## src/rtl/dmem_port_arbiter.sv

```systemverilog
// Two-port round-robin front end for a single-port word memory.
// Sub-word stores are read-modify-write; loads are lane-extracted and sign/zero extended.
module dmem_port_arbiter #(
  parameter int ADDR_WIDTH = 10,
  parameter int DATA_WIDTH = 32
) (
  input  logic                  clk,
  input  logic                  rst_n,
  input  logic                  p0_req_valid,
  output logic                  p0_req_ready,
  input  logic                  p0_req_we,
  input  logic [1:0]            p0_req_size,
  input  logic                  p0_req_unsigned,
  input  logic [ADDR_WIDTH+1:0] p0_req_addr,
  input  logic [DATA_WIDTH-1:0] p0_req_wdata,
  output logic                  p0_rsp_valid,
  output logic [DATA_WIDTH-1:0] p0_rsp_rdata,
  output logic                  p0_rsp_err,
  input  logic                  p1_req_valid,
  output logic                  p1_req_ready,
  input  logic                  p1_req_we,
  input  logic [1:0]            p1_req_size,
  input  logic                  p1_req_unsigned,
  input  logic [ADDR_WIDTH+1:0] p1_req_addr,
  input  logic [DATA_WIDTH-1:0] p1_req_wdata,
  output logic                  p1_rsp_valid,
  output logic [DATA_WIDTH-1:0] p1_rsp_rdata,
  output logic                  p1_rsp_err,
  output logic                  mem_we,
  output logic [ADDR_WIDTH-1:0] mem_addr,
  output logic [DATA_WIDTH-1:0] mem_wdata,
  input  logic [DATA_WIDTH-1:0] mem_rdata
);
  localparam int NUM_LANES = DATA_WIDTH / 8;
  localparam int AW        = ADDR_WIDTH + 2;

  typedef struct packed {
    logic                  we;
    logic [1:0]            size;
    logic                  uns;
    logic [AW-1:0]         addr;
    logic [DATA_WIDTH-1:0] wdata;
  } req_t;

  typedef enum logic [1:0] {IDLE, READ, WRITE, RESP} state_t;

  state_t                state, state_nxt;
  req_t                  req_q, req_in;
  logic                  owner_q, last_grant, err_q;
  logic [DATA_WIDTH-1:0] word_q;
  logic                  grant0, grant1, acc, bad_in;

  // Tie goes to whichever port was not served last.
  assign grant0 = (state == IDLE) && p0_req_valid && (!p1_req_valid || last_grant);
  assign grant1 = (state == IDLE) && p1_req_valid && (!p0_req_valid || !last_grant);
  assign acc    = grant0 || grant1;
  assign p0_req_ready = grant0;
  assign p1_req_ready = grant1;

  assign req_in = grant1 ?
    '{we: p1_req_we, size: p1_req_size, uns: p1_req_unsigned, addr: p1_req_addr, wdata: p1_req_wdata} :
    '{we: p0_req_we, size: p0_req_size, uns: p0_req_unsigned, addr: p0_req_addr, wdata: p0_req_wdata};

  always_comb begin
    bad_in = 1'b0;
    case (req_in.size)
      2'b01:   bad_in = req_in.addr[0];
      2'b10:   bad_in = |req_in.addr[1:0];
      2'b11:   bad_in = 1'b1;
      default: bad_in = 1'b0;
    endcase
  end

  always_comb begin
    state_nxt = state;
    case (state)
      IDLE: if (acc) begin
        if (bad_in)                                 state_nxt = RESP;
        else if (!req_in.we || req_in.size != 2'b10) state_nxt = READ;
        else                                        state_nxt = WRITE;
      end
      READ:    state_nxt = req_q.we ? WRITE : RESP;
      WRITE:   state_nxt = RESP;
      RESP:    state_nxt = IDLE;
      default: state_nxt = IDLE;
    endcase
  end

  always_ff @(posedge clk or negedge rst_n) begin
    if (!rst_n) begin
      state      <= IDLE;
      req_q      <= '0;
      owner_q    <= 1'b0;
      last_grant <= 1'b1;
      err_q      <= 1'b0;
      word_q     <= '0;
    end else begin
      state <= state_nxt;
      if (acc) begin
        req_q      <= req_in;
        owner_q    <= grant1;
        last_grant <= grant1;
        err_q      <= bad_in;
      end
      if (state == READ) word_q <= mem_rdata;
    end
  end

  // Store merge: replicate store data across lanes, then pick per-lane by byte enable.
  logic [NUM_LANES-1:0]        be;
  logic [NUM_LANES-1:0][7:0]   rep, merged, wlanes;

  assign wlanes = word_q;

  always_comb begin
    be  = '1;
    rep = req_q.wdata;
    case (req_q.size)
      2'b00: begin
        be  = NUM_LANES'(1) << req_q.addr[1:0];
        rep = {NUM_LANES{req_q.wdata[7:0]}};
      end
      2'b01: begin
        be  = req_q.addr[1] ? NUM_LANES'(4'b1100) : NUM_LANES'(4'b0011);
        rep = {(NUM_LANES/2){req_q.wdata[15:0]}};
      end
      default: ;
    endcase
  end

  for (genvar i = 0; i < NUM_LANES; i++) begin : g_lane
    assign merged[i] = be[i] ? rep[i] : wlanes[i];
  end

  assign mem_we    = (state == WRITE);
  assign mem_addr  = (state == READ || state == WRITE) ? req_q.addr[AW-1:2] : '0;
  assign mem_wdata = (state == WRITE) ? merged : '0;

  logic [7:0]            ld_b;
  logic [15:0]           ld_h;
  logic [DATA_WIDTH-1:0] ld_data, rsp_data;

  assign ld_b = wlanes[req_q.addr[1:0]];
  assign ld_h = req_q.addr[1] ? word_q[31:16] : word_q[15:0];

  always_comb begin
    case (req_q.size)
      2'b00:   ld_data = {{(DATA_WIDTH-8){!req_q.uns && ld_b[7]}}, ld_b};
      2'b01:   ld_data = {{(DATA_WIDTH-16){!req_q.uns && ld_h[15]}}, ld_h};
      default: ld_data = word_q;
    endcase
  end

  assign rsp_data = (state == RESP && !req_q.we && !err_q) ? ld_data : '0;

  assign p0_rsp_valid = (state == RESP) && !owner_q;
  assign p1_rsp_valid = (state == RESP) && owner_q;
  assign p0_rsp_rdata = p0_rsp_valid ? rsp_data : '0;
  assign p1_rsp_rdata = p1_rsp_valid ? rsp_data : '0;
  assign p0_rsp_err   = p0_rsp_valid && err_q;
  assign p1_rsp_err   = p1_rsp_valid && err_q;

endmodule

```

## config.mk

```make
export PLATFORM = ihp-sg13g2
export DESIGN_NAME = dmem_port_arbiter
export DESIGN_NICKNAME = d
export VERILOG_FILES = /design/src/rtl/dmem_port_arbiter.sv
export SDC_FILE = /design/constraint.sdc
export NUM_CORES = 1
export LEC_CHECK = 0
export BUFFER_PORTS_ARGS = -buffer_cell sg13g2_buf_2
export CORE_MARGIN = 22
export CORE_UTILIZATION = 40
export CTS_CLUSTER_DIAMETER = 50
export CTS_CLUSTER_SIZE = 7
export DETAILED_ROUTE_END_ITERATION = 6
export PLACE_DENSITY_LB_ADDON = 0.12
export SYNTH_ARGS = -nofsm -noshare
export SYNTH_HDL_FRONTEND = slang
export SYNTH_SLANG_ARGS = --single-unit
```

## constraint.sdc

```tcl
create_clock -name clk -period 2.1 [get_ports clk]
set_input_delay 0.315 -clock clk [delete_from_list [all_inputs] [get_ports clk]]
set_output_delay 0.315 -clock clk [all_outputs]
set_load 0.03 [all_outputs]
```

# ---- After elaboration in Yosys (flattened, before gate mapping)
# Cells that the tools add are included.
# W data, S select, Z words.
dict set report totals {
  output_inout_bits 113
  in_bits 132
  ff_bits 85
}
dict set report classes {
  shift 1
  muxes 23
  n_reduce_logical 28
  n_eq_ne 9
  n_lt_le_gt_ge 1
}
# op count
set op_table {}
lappend op_table {{$mux W32} 4}
lappend op_table {{$pmux W32 S2} 2}
lappend op_table {{$mux W48} 1}
lappend op_table {{$mux W8} 5}
lappend op_table {{$bmux W8 S2} 1}
lappend op_table {{$mux W16} 1}
lappend op_table {{$logic_and A1 B1 Y1} 12}
lappend op_table {{$mux W10} 1}
lappend op_table {{$eq A2 B2 Y1 const B} 4}
lappend op_table {{$logic_not A1 Y1} 8}
lappend op_table {{$pmux W2 S4} 1}
lappend op_table {{$pmux W4 S2} 1}
lappend op_table {{$eq A2 B1 Y1 const B} 3}
lappend op_table {{$mux W2} 3}
lappend op_table {{$logic_or A1 B1 Y1} 5}
lappend op_table {{$logic_not A2 Y1} 2}
lappend op_table {{$mux W4} 1}
lappend op_table {{$ne A2 B2 Y1 const B} 2}
lappend op_table {{$shl A1 B2 Y4 const A} 1}
lappend op_table {{$lt A2 B3 Y1 const B} 1}
lappend op_table {{$pmux W1 S3} 1}
lappend op_table {{$reduce_or A2 Y1} 1}
lappend op_table {{$mux W1} 1}

# ---- Logic depth before layout (Yosys ltp)
# Gate-level depths: netlist of the first run.
dict set report depth {
  depth_word 10
  ltp_mapped 8
}

# ---- Worst setup path after synthesis of the first run
# No wires, ideal clock.
dict set report synth_timing {
  path_kind {register -> output}
  from {register state[1]}
  to {output p0_rsp_rdata[0]}
  setup_slack_ns 0.663
  stages_incl_launch_ff 7
  required_time_ns 1.785
  t_arrival_ns 1.122
  n_path_buf 2
  path_cell_list {dfrbpq_1 buf_8 nand2_1 nor2_1 nand2_2 buf_1 nor2_1}
}
# element line_no
set synth_rtl {}
lappend synth_rtl {{start: declaration} 47} ;# state_t state, state_nxt;
lappend synth_rtl {{start signal: assignment} 98} ;# state <= state_nxt;
lappend synth_rtl {{$eq A2 B2 Y1} 156} ;# assign p0_rsp_valid = (state == RESP) && !owner_q;
lappend synth_rtl {{$logic_and A1 B1 Y1} 156}
lappend synth_rtl {{named net p0_rsp_valid} 16} ;# output logic p0_rsp_valid,
lappend synth_rtl {{$mux W32} 158} ;# assign p0_rsp_rdata = p0_rsp_valid ? rsp_data : '0;
lappend synth_rtl {{end: declaration} 17} ;# output logic [DATA_WIDTH-1:0] p0_rsp_rdata,
# The timed path passes the listed nets, and every way through them passes these cells.

# ---- Final worst setup path of the first run
dict set report layout_timing {
  from {register req_q[45] (netlist bit)}
  to {output mem_wdata[3]}
}
dict set report layout_between {
  elab_chain_cells 4
}
# element line_no
set layout_rtl {}
lappend layout_rtl {{start: declaration} 48} ;# req_t req_q, req_in;
lappend layout_rtl {{start signal: assignment} 100} ;# req_q <= req_in;
lappend layout_rtl {{$eq A2 B1 Y1 / $logic_not A2 Y1 (equally long branches)} 118} ;# case (req_q.size)
lappend layout_rtl {{$pmux W4 S2 *} 118}
lappend layout_rtl {{$mux W8 *} 132} ;# assign merged[i] = be[i] ? rep[i] : wlanes[i];
lappend layout_rtl {{$mux W32 *} 137} ;# assign mem_wdata = (state == WRITE) ? merged : '0;
lappend layout_rtl {{end: declaration} 31} ;# output logic [DATA_WIDTH-1:0] mem_wdata,
# Every way passes the cells marked *; elsewhere a longest branch is shown, timed or not.

==> results.py, run 1 <==
metrics = {
    "routing": {
        "first_iter_violations": 276,
        "routed_via_density": 5.70,
        "drt_wl_total_um": 30300,
        "first_pass_iters": 4,
        "vias": 5822,
        "drc_errors": 0,
        "avgRoutedWirePerCell_um": 29.7,
        "ant_nets": 0,
    },
    "global_routing": {
        "grt_usage_pct": 9.44,
        "grt_pass1_vias": 6191,
        "grt_max_degree": 17,
        "grt_first_pass_wirelength_um": 44200,
        "grt_use_metal4_pct": 0,
        "use_metal2_pct": 21.5,
        "gr-total-overflow": 0,
        "antenna_found_initial": 0,
        "use_metal3_pct": 16.7,
        "busiest_layer": "Metal2",
    },
    "timing": {
        "relSlewSlack_pct": 84.5,
        "slew_violations": 0,
        "tns_ps": 0,
        "rsz0062_at_grt": "no",
        "finClkSkew_ps": 2.21,
        "min_period_ps": 1950,
        "drv_fanout": 1,
        "max_clock_freq_mhz": 512,
        "tightest_slew_ps": 389,
        "hold_viol": 0,
        "post-route-period-util_pct": 93.0,
        "setup_viol_count_final": 0,
    },
    "placement": {
        "port_buffers": 244,
        "placed_cells": 988,
        "dp_hpwl_um": 25400,
        "globalplace.congestion": 0.608,
    },
    "run_status": {
        "outcome": "complete, but fails checks",
        "violations": "max-fanout violations",
    },
    "pwr": {
        "cellLeakagePower_nw": 849,
        "p_per_area_nw_per_um2": 733,
        "peakVddDrop_v": 0.00923,
    },
    "floorplanning": {
        "core-area_um2": 25500,
        "rows": 42,
        "die_w_um": 205,
        "die_h_um": 205,
        "die_area_um2": 42000,
        "start_util_pct": 40.6,
        "ios": 245,
        "tap_cells": 0,
    },
    "critical_path": {
        "path_cells": "buf_1, nor2b_1, o21ai_1, buf_1, nand2_1, a21oi_1, buf_2",
        "cp-start-kind": "flop",
        "cp_slowest_stage_delay_ps": 330,
        "crit_arrival_ps": 1640,
        "crit_path_frequent_cell": "buf_1",
        "crit_type": "flop to output port",
        "cp_max_fo": 8,
        "cp_num_buf_inv": 3,
        "endpoint_kind": "output port",
        "worstReg2RegStart": "state[0]$_DFFE_PN0P_",
        "crit_start": "req_q[45]$_DFFE_PN0P_",
        "cp_slowest_cell": "o21ai_1",
        "required_ps": 1780,
        "cp_top_family": "buffers and inverters",
    },
    "clock_tree": {
        "clock_latency_ps": 290,
        "cts_sinks": 85,
        "clk_pin_slew_worst_paths_ps": 30,
        "clk_path_buf_depth": 2,
        "cts_resized": 0,
        "htreeDepth": 4,
        "root_buffer": "buf_8",
        "cts_buffers": 17,
        "cts_tree": "built",
    },
    "min_path": {
        "holdCritPathClass": "input port to flop",
        "min_from": "mem_rdata[27]",
    },
    "cells_and_area": {
        "antenna_cells": 0,
        "register_area_um2": 4160,
        "fin_nets": 1145,
        "multi_input_area_um2": 5190,
        "area_growth_pct": 26.9,
        "layout.cells.non_filler": 1022,
        "layout-drive-gt1-share_pct": 30.1,
        "fillers": 1537,
    },
    "synthesis": {
        "yosysMostFrequentCell": "nand2_1",
        "synth.area.top_cells": "dfrbpq_1, nand2_1, nor2_1",
        "synth.top_cell.area_share_pct": 40.1,
        "synth_flop_cell": "dfrbpq_1",
        "synthCells": 722,
        "syn_area_um2": 10400,
        "syn_nets": 854,
        "synth_cell_types": 31,
        "ys_seq_elements": 85,
        "syn_avg_cell_area_um2": 14.4,
        "netlist_top_cells_count": "nand2_1, dfrbpq_1, nor2_1",
        "yosysSeqAreaShare_pct": 40.1,
        "synth_top_cell_by_area": "dfrbpq_1",
        "yosysWarnings": 1,
    },
    "flow_run": {
        "max_cap_violations": 0,
    },
}
[metrics by stage]
step                power (mW)  area, um2  hold slack (ps)  setup WS [ps]  utilization [%]
global placement          7.95      12300              270            453             48.2
detailed placement        7.96      12300              273            391             48.2
floorplan                 6.89      10400              259            663                -
CTS                       9.67      13100              155           70.6             51.4
finish                    9.65      13200              180            147             51.6
global route              10.3      13200              147           8.06             51.6
[final cells by class]
cell class              count  area share [%]
inverters                  15           0.634
flip-flops and latches     85            31.6
clock buffers              17            5.69
repair buffers            338            22.2
multi-input cells         556            39.4
clock inverters            11           0.455
[registers in the layout, summed over array words and instances (netlist names)]
register,flops
wlanes,32
state,2
last_grant,1
owner_q,1
err_q,1
req_q,48
[kinds of logic after synthesis]
kind of cell	count (synthesis)	share of synthesized area (%)
AOI/OAI and AO/OA	189	19.4
muxes	26	4.95
DFF	85	40.1
and+or+nand+nor	341	25.7
buffers and inverters	81	9.80
[path summary, 6_finish.rpt]
path | end | slack [ps] | cells after the start
min in group asynchronous | req_q[42]$_DFFE_PN0P_ | 270 | 1
hold / removal | wlanes[27]$_DFFE_PN0P_ | 180 | 3
hold reg to reg | req_q[39]$_DFFE_PN0P_ | 280 | 2
max in group asynchronous | req_q[0]$_DFFE_PN0P_ | 1290 | 3
setup / recovery | mem_wdata[3] | 150 | 7
setup reg to reg | wlanes[11]$_DFFE_PN0P_ | 640 | 5
[placed cells by master, fill, tap and decap left out, drive strengths merged]
cell,count
a22oi,43
dfrbpq,85
nand2b,5
a21oi,93
nor4,1
and3,4
nand2,178
mux4,2
nor2,83
nand4,1
mux2,24
or2,2
nand3b,2
buf,355
a221oi,8
nand3,19
o21ai,45
nor2b,15
and2,28
nor3,3
inv,26
[per-layer routing]
| layer | vias to the layer above | wire, um |
|---|---|---|
| Metal5 | - | 0 |
| Metal1 | 3093 | - |
| Metal3 | 71 | 15100 |
| Metal2 | 2658 | 14600 |
| Metal4 | 0 | 557 |
[worst min-delay path, stage by stage]
cell,delay [ps]
buf_2,60
nand2_1,30
o21ai_1,30
[power breakdown]
group | switching [mW] | internal, mW
Combinational | 2.60 | 1.52
Clock | 0.530 | 1.15
Sequential | 0.568 | 3.28
[repair_timing]
action	in CTS	in global routing
setup buffers	0	6
setup endpoints to repair	0	20
hold buffers	0	0
Power figures use the tool's default switching activity.
==> run 2, diff against run 1 <==
BUFFER_PORTS_ARGS = default   (was -buffer_cell sg13g2_buf_2)
DONT_BUFFER_PORTS = 1   (was default)
==> run 2 against run 1 <==
- the run still ends with max-fanout violations unresolved
- via count decreased by 9.6%
- sequential share of layout area increased by 5.3 points
- sequential power about the same
- power decreased by 3.4%
- critical endpoint is now p1_rsp_rdata[1]
- non-clock buffer count decreased by 216
- clock skew increased by 4.7 ps
==> results.py, run 2 (synthesis results as in run 1) <==
metrics = {
    "placement": {
        "placed_cells": 772,
        "placed_area_um2": 10400,
        "globalplace.congestion": 0.598,
        "port_buffers": 0,
        "dp_hpwl_um": 24500,
    },
    "critical_path": {
        "cp-start-kind": "flop",
        "cp_slowest_cell": "nand2_1",
        "r2r_cells": 9,
        "crit_arrival_ps": 1630,
        "cp_num_buf_inv": 1,
        "crit_type": "flop to output port",
        "path_cells": "and3_1, nand2_1, buf_1, nor2_1",
        "cp_max_fo": 8,
        "cp_top_family": "simple AND/OR/NAND/NOR gates",
        "worstReg2RegStart": "state[0]$_DFFE_PN0P_",
        "timing.reg2reg.setup_slack_ps": 500,
        "endpoint_kind": "output port",
        "reg2reg_to": "req_q[9]$_DFFE_PN0P_",
        "required_ps": 1780,
        "cp_slowest_stage_delay_ps": 290,
    },
    "cells_and_area": {
        "final_cell_mix": "nand2_1, dfrbpq_1, nor2_1, buf_1, a21oi_1",
        "layout.cells.non_filler": 806,
        "fin_nets": 929,
        "design_area_um2": 11300,
        "layout-drive-gt1-share_pct": 12.4,
        "final_common_cell": "nand2_1",
        "antenna_cells": 0,
        "largest_register_ff_count": 48,
        "area_growth_pct": 8.76,
        "fillers": 1593,
        "top_register": "req_q",
    },
    "timing": {
        "tns_ps": 0,
        "relSlewSlack_pct": 83.9,
        "drv_fanout": 1,
        "setup_viol_count_final": 0,
        "rsz0062_at_grt": "no",
        "finClkSkew_ps": 6.91,
        "post-route-period-util_pct": 92.6,
        "slew_violations": 0,
        "hold_viol": 0,
        "min_period_ps": 1940,
        "whs_ps": 110,
        "max_clock_freq_mhz": 514,
        "tightest_slew_ps": 403,
    },
    "run_status": {
        "violations": "max-fanout violations",
        "outcome": "complete, but fails checks",
    },
    "routing": {
        "routed_via_density": 6.53,
        "avgRoutedWirePerCell_um": 36.5,
        "drt_wl_total_um": 29400,
        "first_iter_violations": 212,
        "drc_errors": 0,
        "first_pass_iters": 4,
        "vias": 5261,
        "ant_nets": 0,
    },
    "pwr": {
        "cellLeakagePower_nw": 949,
        "finalPower_mw": 9.32,
        "p_per_area_nw_per_um2": 826,
        "peakVddDrop_v": 0.0136,
    },
    "flow_run": {
        "max_cap_violations": 0,
    },
    "clock_tree": {
        "clock_latency_ps": 300,
        "htreeDepth": 4,
        "clk_pin_slew_worst_paths_ps": 30,
        "root_buffer": "buf_8",
        "clk_path_buf_depth": 2,
        "cts_buffers": 17,
        "cts_tree": "built",
        "cts_sinks": 85,
    },
    "min_path": {
        "hold_end": "wlanes[28]$_DFFE_PN0P_",
        "holdPathStages": 2,
        "min_from": "mem_rdata[28]",
        "holdCritPathClass": "input port to flop",
    },
    "floorplanning": {
        "rows": 42,
        "tap_cells": 0,
        "die_h_um": 205,
        "start_util_pct": 40.6,
        "die_area_um2": 42000,
        "die_w_um": 205,
        "ios": 245,
        "core-area_um2": 25500,
    },
    "global_routing": {
        "grt_usage_pct": 9.12,
        "antenna_found_initial": 0,
        "gr-total-overflow": 0,
        "grt_first_pass_wirelength_um": 41700,
        "grt_max_degree": 86,
        "grt_pass1_vias": 5352,
    },
}
[run 2: cell types whose count changed in the layout (fill, tap and decap cells not counted), sizes merged]
cell  previous run  this run
buf            355       139
[run 2: worst max-delay path by stage]
| stage | depth (start not counted) | to | from | slack (ps) |
|---|---|---|---|---|
| CTS | 6 | p0_rsp_rdata[30] | req_q[33]$_DFFE_PN0P_ | 90 |
| global route | 4 | p1_rsp_rdata[2] | state[1]$_DFFE_PN0P_ | 5 |
| global placement | 6 | p0_rsp_rdata[10] | req_q[45]$_DFFE_PN0P_ | 480 |
| floorplan | 6 | p0_rsp_rdata[0] | state[1]$_DFFE_PN0P_ | 660 |
| detailed placement | 6 | p0_rsp_rdata[30] | req_q[33]$_DFFE_PN0P_ | 430 |
| finish | 4 | p1_rsp_rdata[1] | state[1]$_DFFE_PN0P_ | 160 |
[run 2: timing repair]
item,CTS,global route
setup endpoints to repair,0,26
hold buffers,0,0
setup buffers,0,6
resized for setup,0,0
[run 2: power breakdown]
group | switching (mW) | internal (mW)
clock | 0.547 | 1.16
sequential | 0.594 | 3.28
combinational | 2.50 | 1.24
total | 3.64 | 5.68
[run 2: stage by stage]
stage               util [%]  setup WS (ps)
CTS                     44.0           92.2
global route            44.2           4.61
global placement        40.8            476
detailed placement      40.8            426
floorplan                  -            663
finish                  44.2            156
[run 2: routing by layer]
metal   wire, um  GRT usage [%]  up-vias
Metal5         0              0        -
Metal4       940          0.517        0
Metal3     14500           15.7      115
Metal2     14000           20.8     2483
Metal1         -              -     2663
[run 2: final cells by class]
class | instances | area, um2 | area share [%]
sequential | 85 | 4160 | 36.9
multi-input combinational | 556 | 5190 | 46.0
clock buffer | 17 | 749 | 6.64
clock inverter | 11 | 59.9 | 0.531
inverter | 15 | 83.5 | 0.740
timing repair buffer | 122 | 1030 | 9.15
==> run 3, diff against run 2 <==
CORE_UTILIZATION = 45   (was 40)
REMOVE_ABC_BUFFERS = 1   (was default)
==> run 3 against run 2 <==
- the run still ends with max-fanout violations unresolved
- clock skew down 2.1 ps
- fmax down 0.68%
- die area down 8.8%
- final area up 2.3%
- highest routed layer unchanged
- routed wire length down 4.0%
- worst hold slack better by 4.2 ps
- critical path type unchanged
==> results.py, run 3 (synthesis results as in run 1) <==
metrics = {
    "run_status": {
        "outcome": "complete, but fails checks",
        "violations": "max-fanout violations",
    },
    "clock_tree": {
        "root_buffer": "buf_8",
        "cts_tree": "built",
        "holdBufCountCts": 0,
        "cts_sinks": 85,
        "clock_latency_ps": 300,
        "cts_buffers": 17,
        "clk_path_buf_depth": 2,
        "clk_pin_slew_worst_paths_ps": 30,
        "htreeDepth": 4,
    },
    "routing": {
        "ant_nets": 0,
        "routed_via_density": 6.37,
        "first_pass_iters": 4,
        "drt_wl_total_um": 28300,
        "vias": 5220,
        "drc_errors": 0,
        "first_iter_violations": 290,
        "avgRoutedWirePerCell_um": 34.5,
    },
    "floorplanning": {
        "die_area_um2": 38400,
        "core-area_um2": 22400,
        "start_util_pct": 46.4,
        "die_h_um": 196,
        "tap_cells": 0,
        "ios": 245,
        "rows": 39,
        "die_w_um": 196,
    },
    "cells_and_area": {
        "area_growth_pct": 11.2,
        "largest_register_ff_count": 48,
        "final_common_cell": "nand2_1",
        "design_area_um2": 11500,
        "antenna_cells": 0,
        "fin_nets": 942,
        "top_register": "req_q",
        "fillers": 1308,
        "layout.cells.non_filler": 819,
        "final_cell_mix": "nand2_1, buf_1, dfrbpq_1, nor2_1, a21oi_1",
        "layout-drive-gt1-share_pct": 11.1,
    },
    "pwr": {
        "peakVddDrop_v": 0.0131,
        "power.share.clock_pct": 17.8,
        "p_seq_share_pct": 39.9,
        "cellLeakagePower_nw": 747,
        "switching_power_mw": 3.62,
        "p_per_area_nw_per_um2": 827,
        "switching_share_pct": 38.0,
        "combPwrFrac_pct": 42.3,
        "internal_power_mw": 5.91,
        "finalPower_mw": 9.54,
    },
    "global_routing": {
        "grt_usage_pct": 9.66,
        "grt_pass1_vias": 5317,
        "gr-total-overflow": 0,
        "antenna_found_initial": 0,
        "grt_max_degree": 86,
        "grt_first_pass_wirelength_um": 41300,
    },
    "timing": {
        "min_period_ps": 1960,
        "setup_viol_count_final": 0,
        "slew_violations": 0,
        "tns_ps": 0,
        "post-route-period-util_pct": 93.2,
        "max_clock_freq_mhz": 511,
        "hold_viol": 0,
        "finClkSkew_ps": 4.83,
        "drv_fanout": 1,
        "whs_ps": 114,
        "relSlewSlack_pct": 83.5,
        "tightest_slew_ps": 413,
        "rsz0062_at_grt": "no",
    },
    "critical_path": {
        "endpoint_kind": "output port",
        "required_ps": 1780,
        "cp_max_fo": 8,
        "crit_arrival_ps": 1640,
        "cp-start-kind": "flop",
        "crit_type": "flop to output port",
    },
    "min_path": {
        "holdCritPathClass": "input port to flop",
    },
    "flow_run": {
        "max_cap_violations": 0,
    },
    "placement": {
        "dp_hpwl_um": 23400,
        "globalplace.congestion": 0.615,
        "port_buffers": 0,
        "placed_area_um2": 10700,
        "placed_cells": 786,
    },
}
## run 3: changes by cell type in the layout (fill, tap and decap cells not counted)
cell	previous run	this run
buf_1	79	101
buf_2	37	14
buf_4	2	5
buf_8	5	16
## run 3: stage by stage
step | setup slack (ps) | util [%]
finish | 143 | 51.6
global route | 15.5 | 51.6
CTS | 48.3 | 51.4
detailed placement | 369 | 47.8
global placement | 458 | 47.8
floorplan | -804 | -
## run 3: area by class of cell
class / count / area [um2] / share of cell area [%]
clock inverters: 11 / 59.9 / 0.519
repair buffers: 135 / 1290 / 11.1
flip-flops and latches: 85 / 4160 / 36.1
multi-input cells: 556 / 5190 / 45.0
clock buffers: 17 / 749 / 6.49
inverters: 15 / 83.5 / 0.723
## run 3: per-layer routing
layer | vias up | wire, um | global-route usage (%) | part of all wire (%)
Metal1 | 2686 | - | - | -
Metal2 | 2436 | 14000 | 22.9 | 50
Metal3 | 98 | 13600 | 16.4 | 48
Metal4 | 0 | 649 | 0.104 | 2.3
Metal5 | - | 0 | 0 | 0
## run 3: worst max-delay path, stage by stage (launching register included)
cell and delay [ps]:
dfrbpq_1 290, buf_1 210, mux4_1 220, and3_1 260, nor2_1 110, nor2_1 270
## run 3: repair_timing
action / 4_1_cts / 5_1_grt
endpoints found under the setup margin: 0 / 18
resized for setup: 0 / 1
endpoints found under the hold margin: 0 / 0
setup buffers: 0 / 5
## run 3: power by group through the flow
stage,Sequential [mW],Clock [mW],Combinational (mW)
detailed placement,3.83,0,4.00
finish,3.81,1.70,4.03
global placement,3.81,0,3.94
global route,3.90,1.79,4.43
CTS,3.81,1.72,4.01
floorplan,3.64,0,2.69
## run 3: final timing paths
| check | startpoint | slack, ps | endpoint | cells after the start |
|---|---|---|---|---|
| worst max-delay path | req_q[33]$_DFFE_PN0P_ | 140 | p0_rsp_rdata[12] | 5 |
| worst min-delay path | p1_req_we | 110 | req_q[47]$_DFFE_PN0P_ | 2 |
| worst max register to register | state[0]$_DFFE_PN0P_ | 500 | req_q[44]$_DFFE_PN0P_ | 8 |
| worst min register to register | req_q[35]$_DFFE_PN0P_ | 280 | req_q[35]$_DFFE_PN0P_ | 2 |
| max in group asynchronous | rst_n | 1890 | wlanes[27]$_DFFE_PN0P_ | 0 |
| min in group asynchronous | rst_n | 130 | req_q[36]$_DFFE_PN0P_ | 0 |
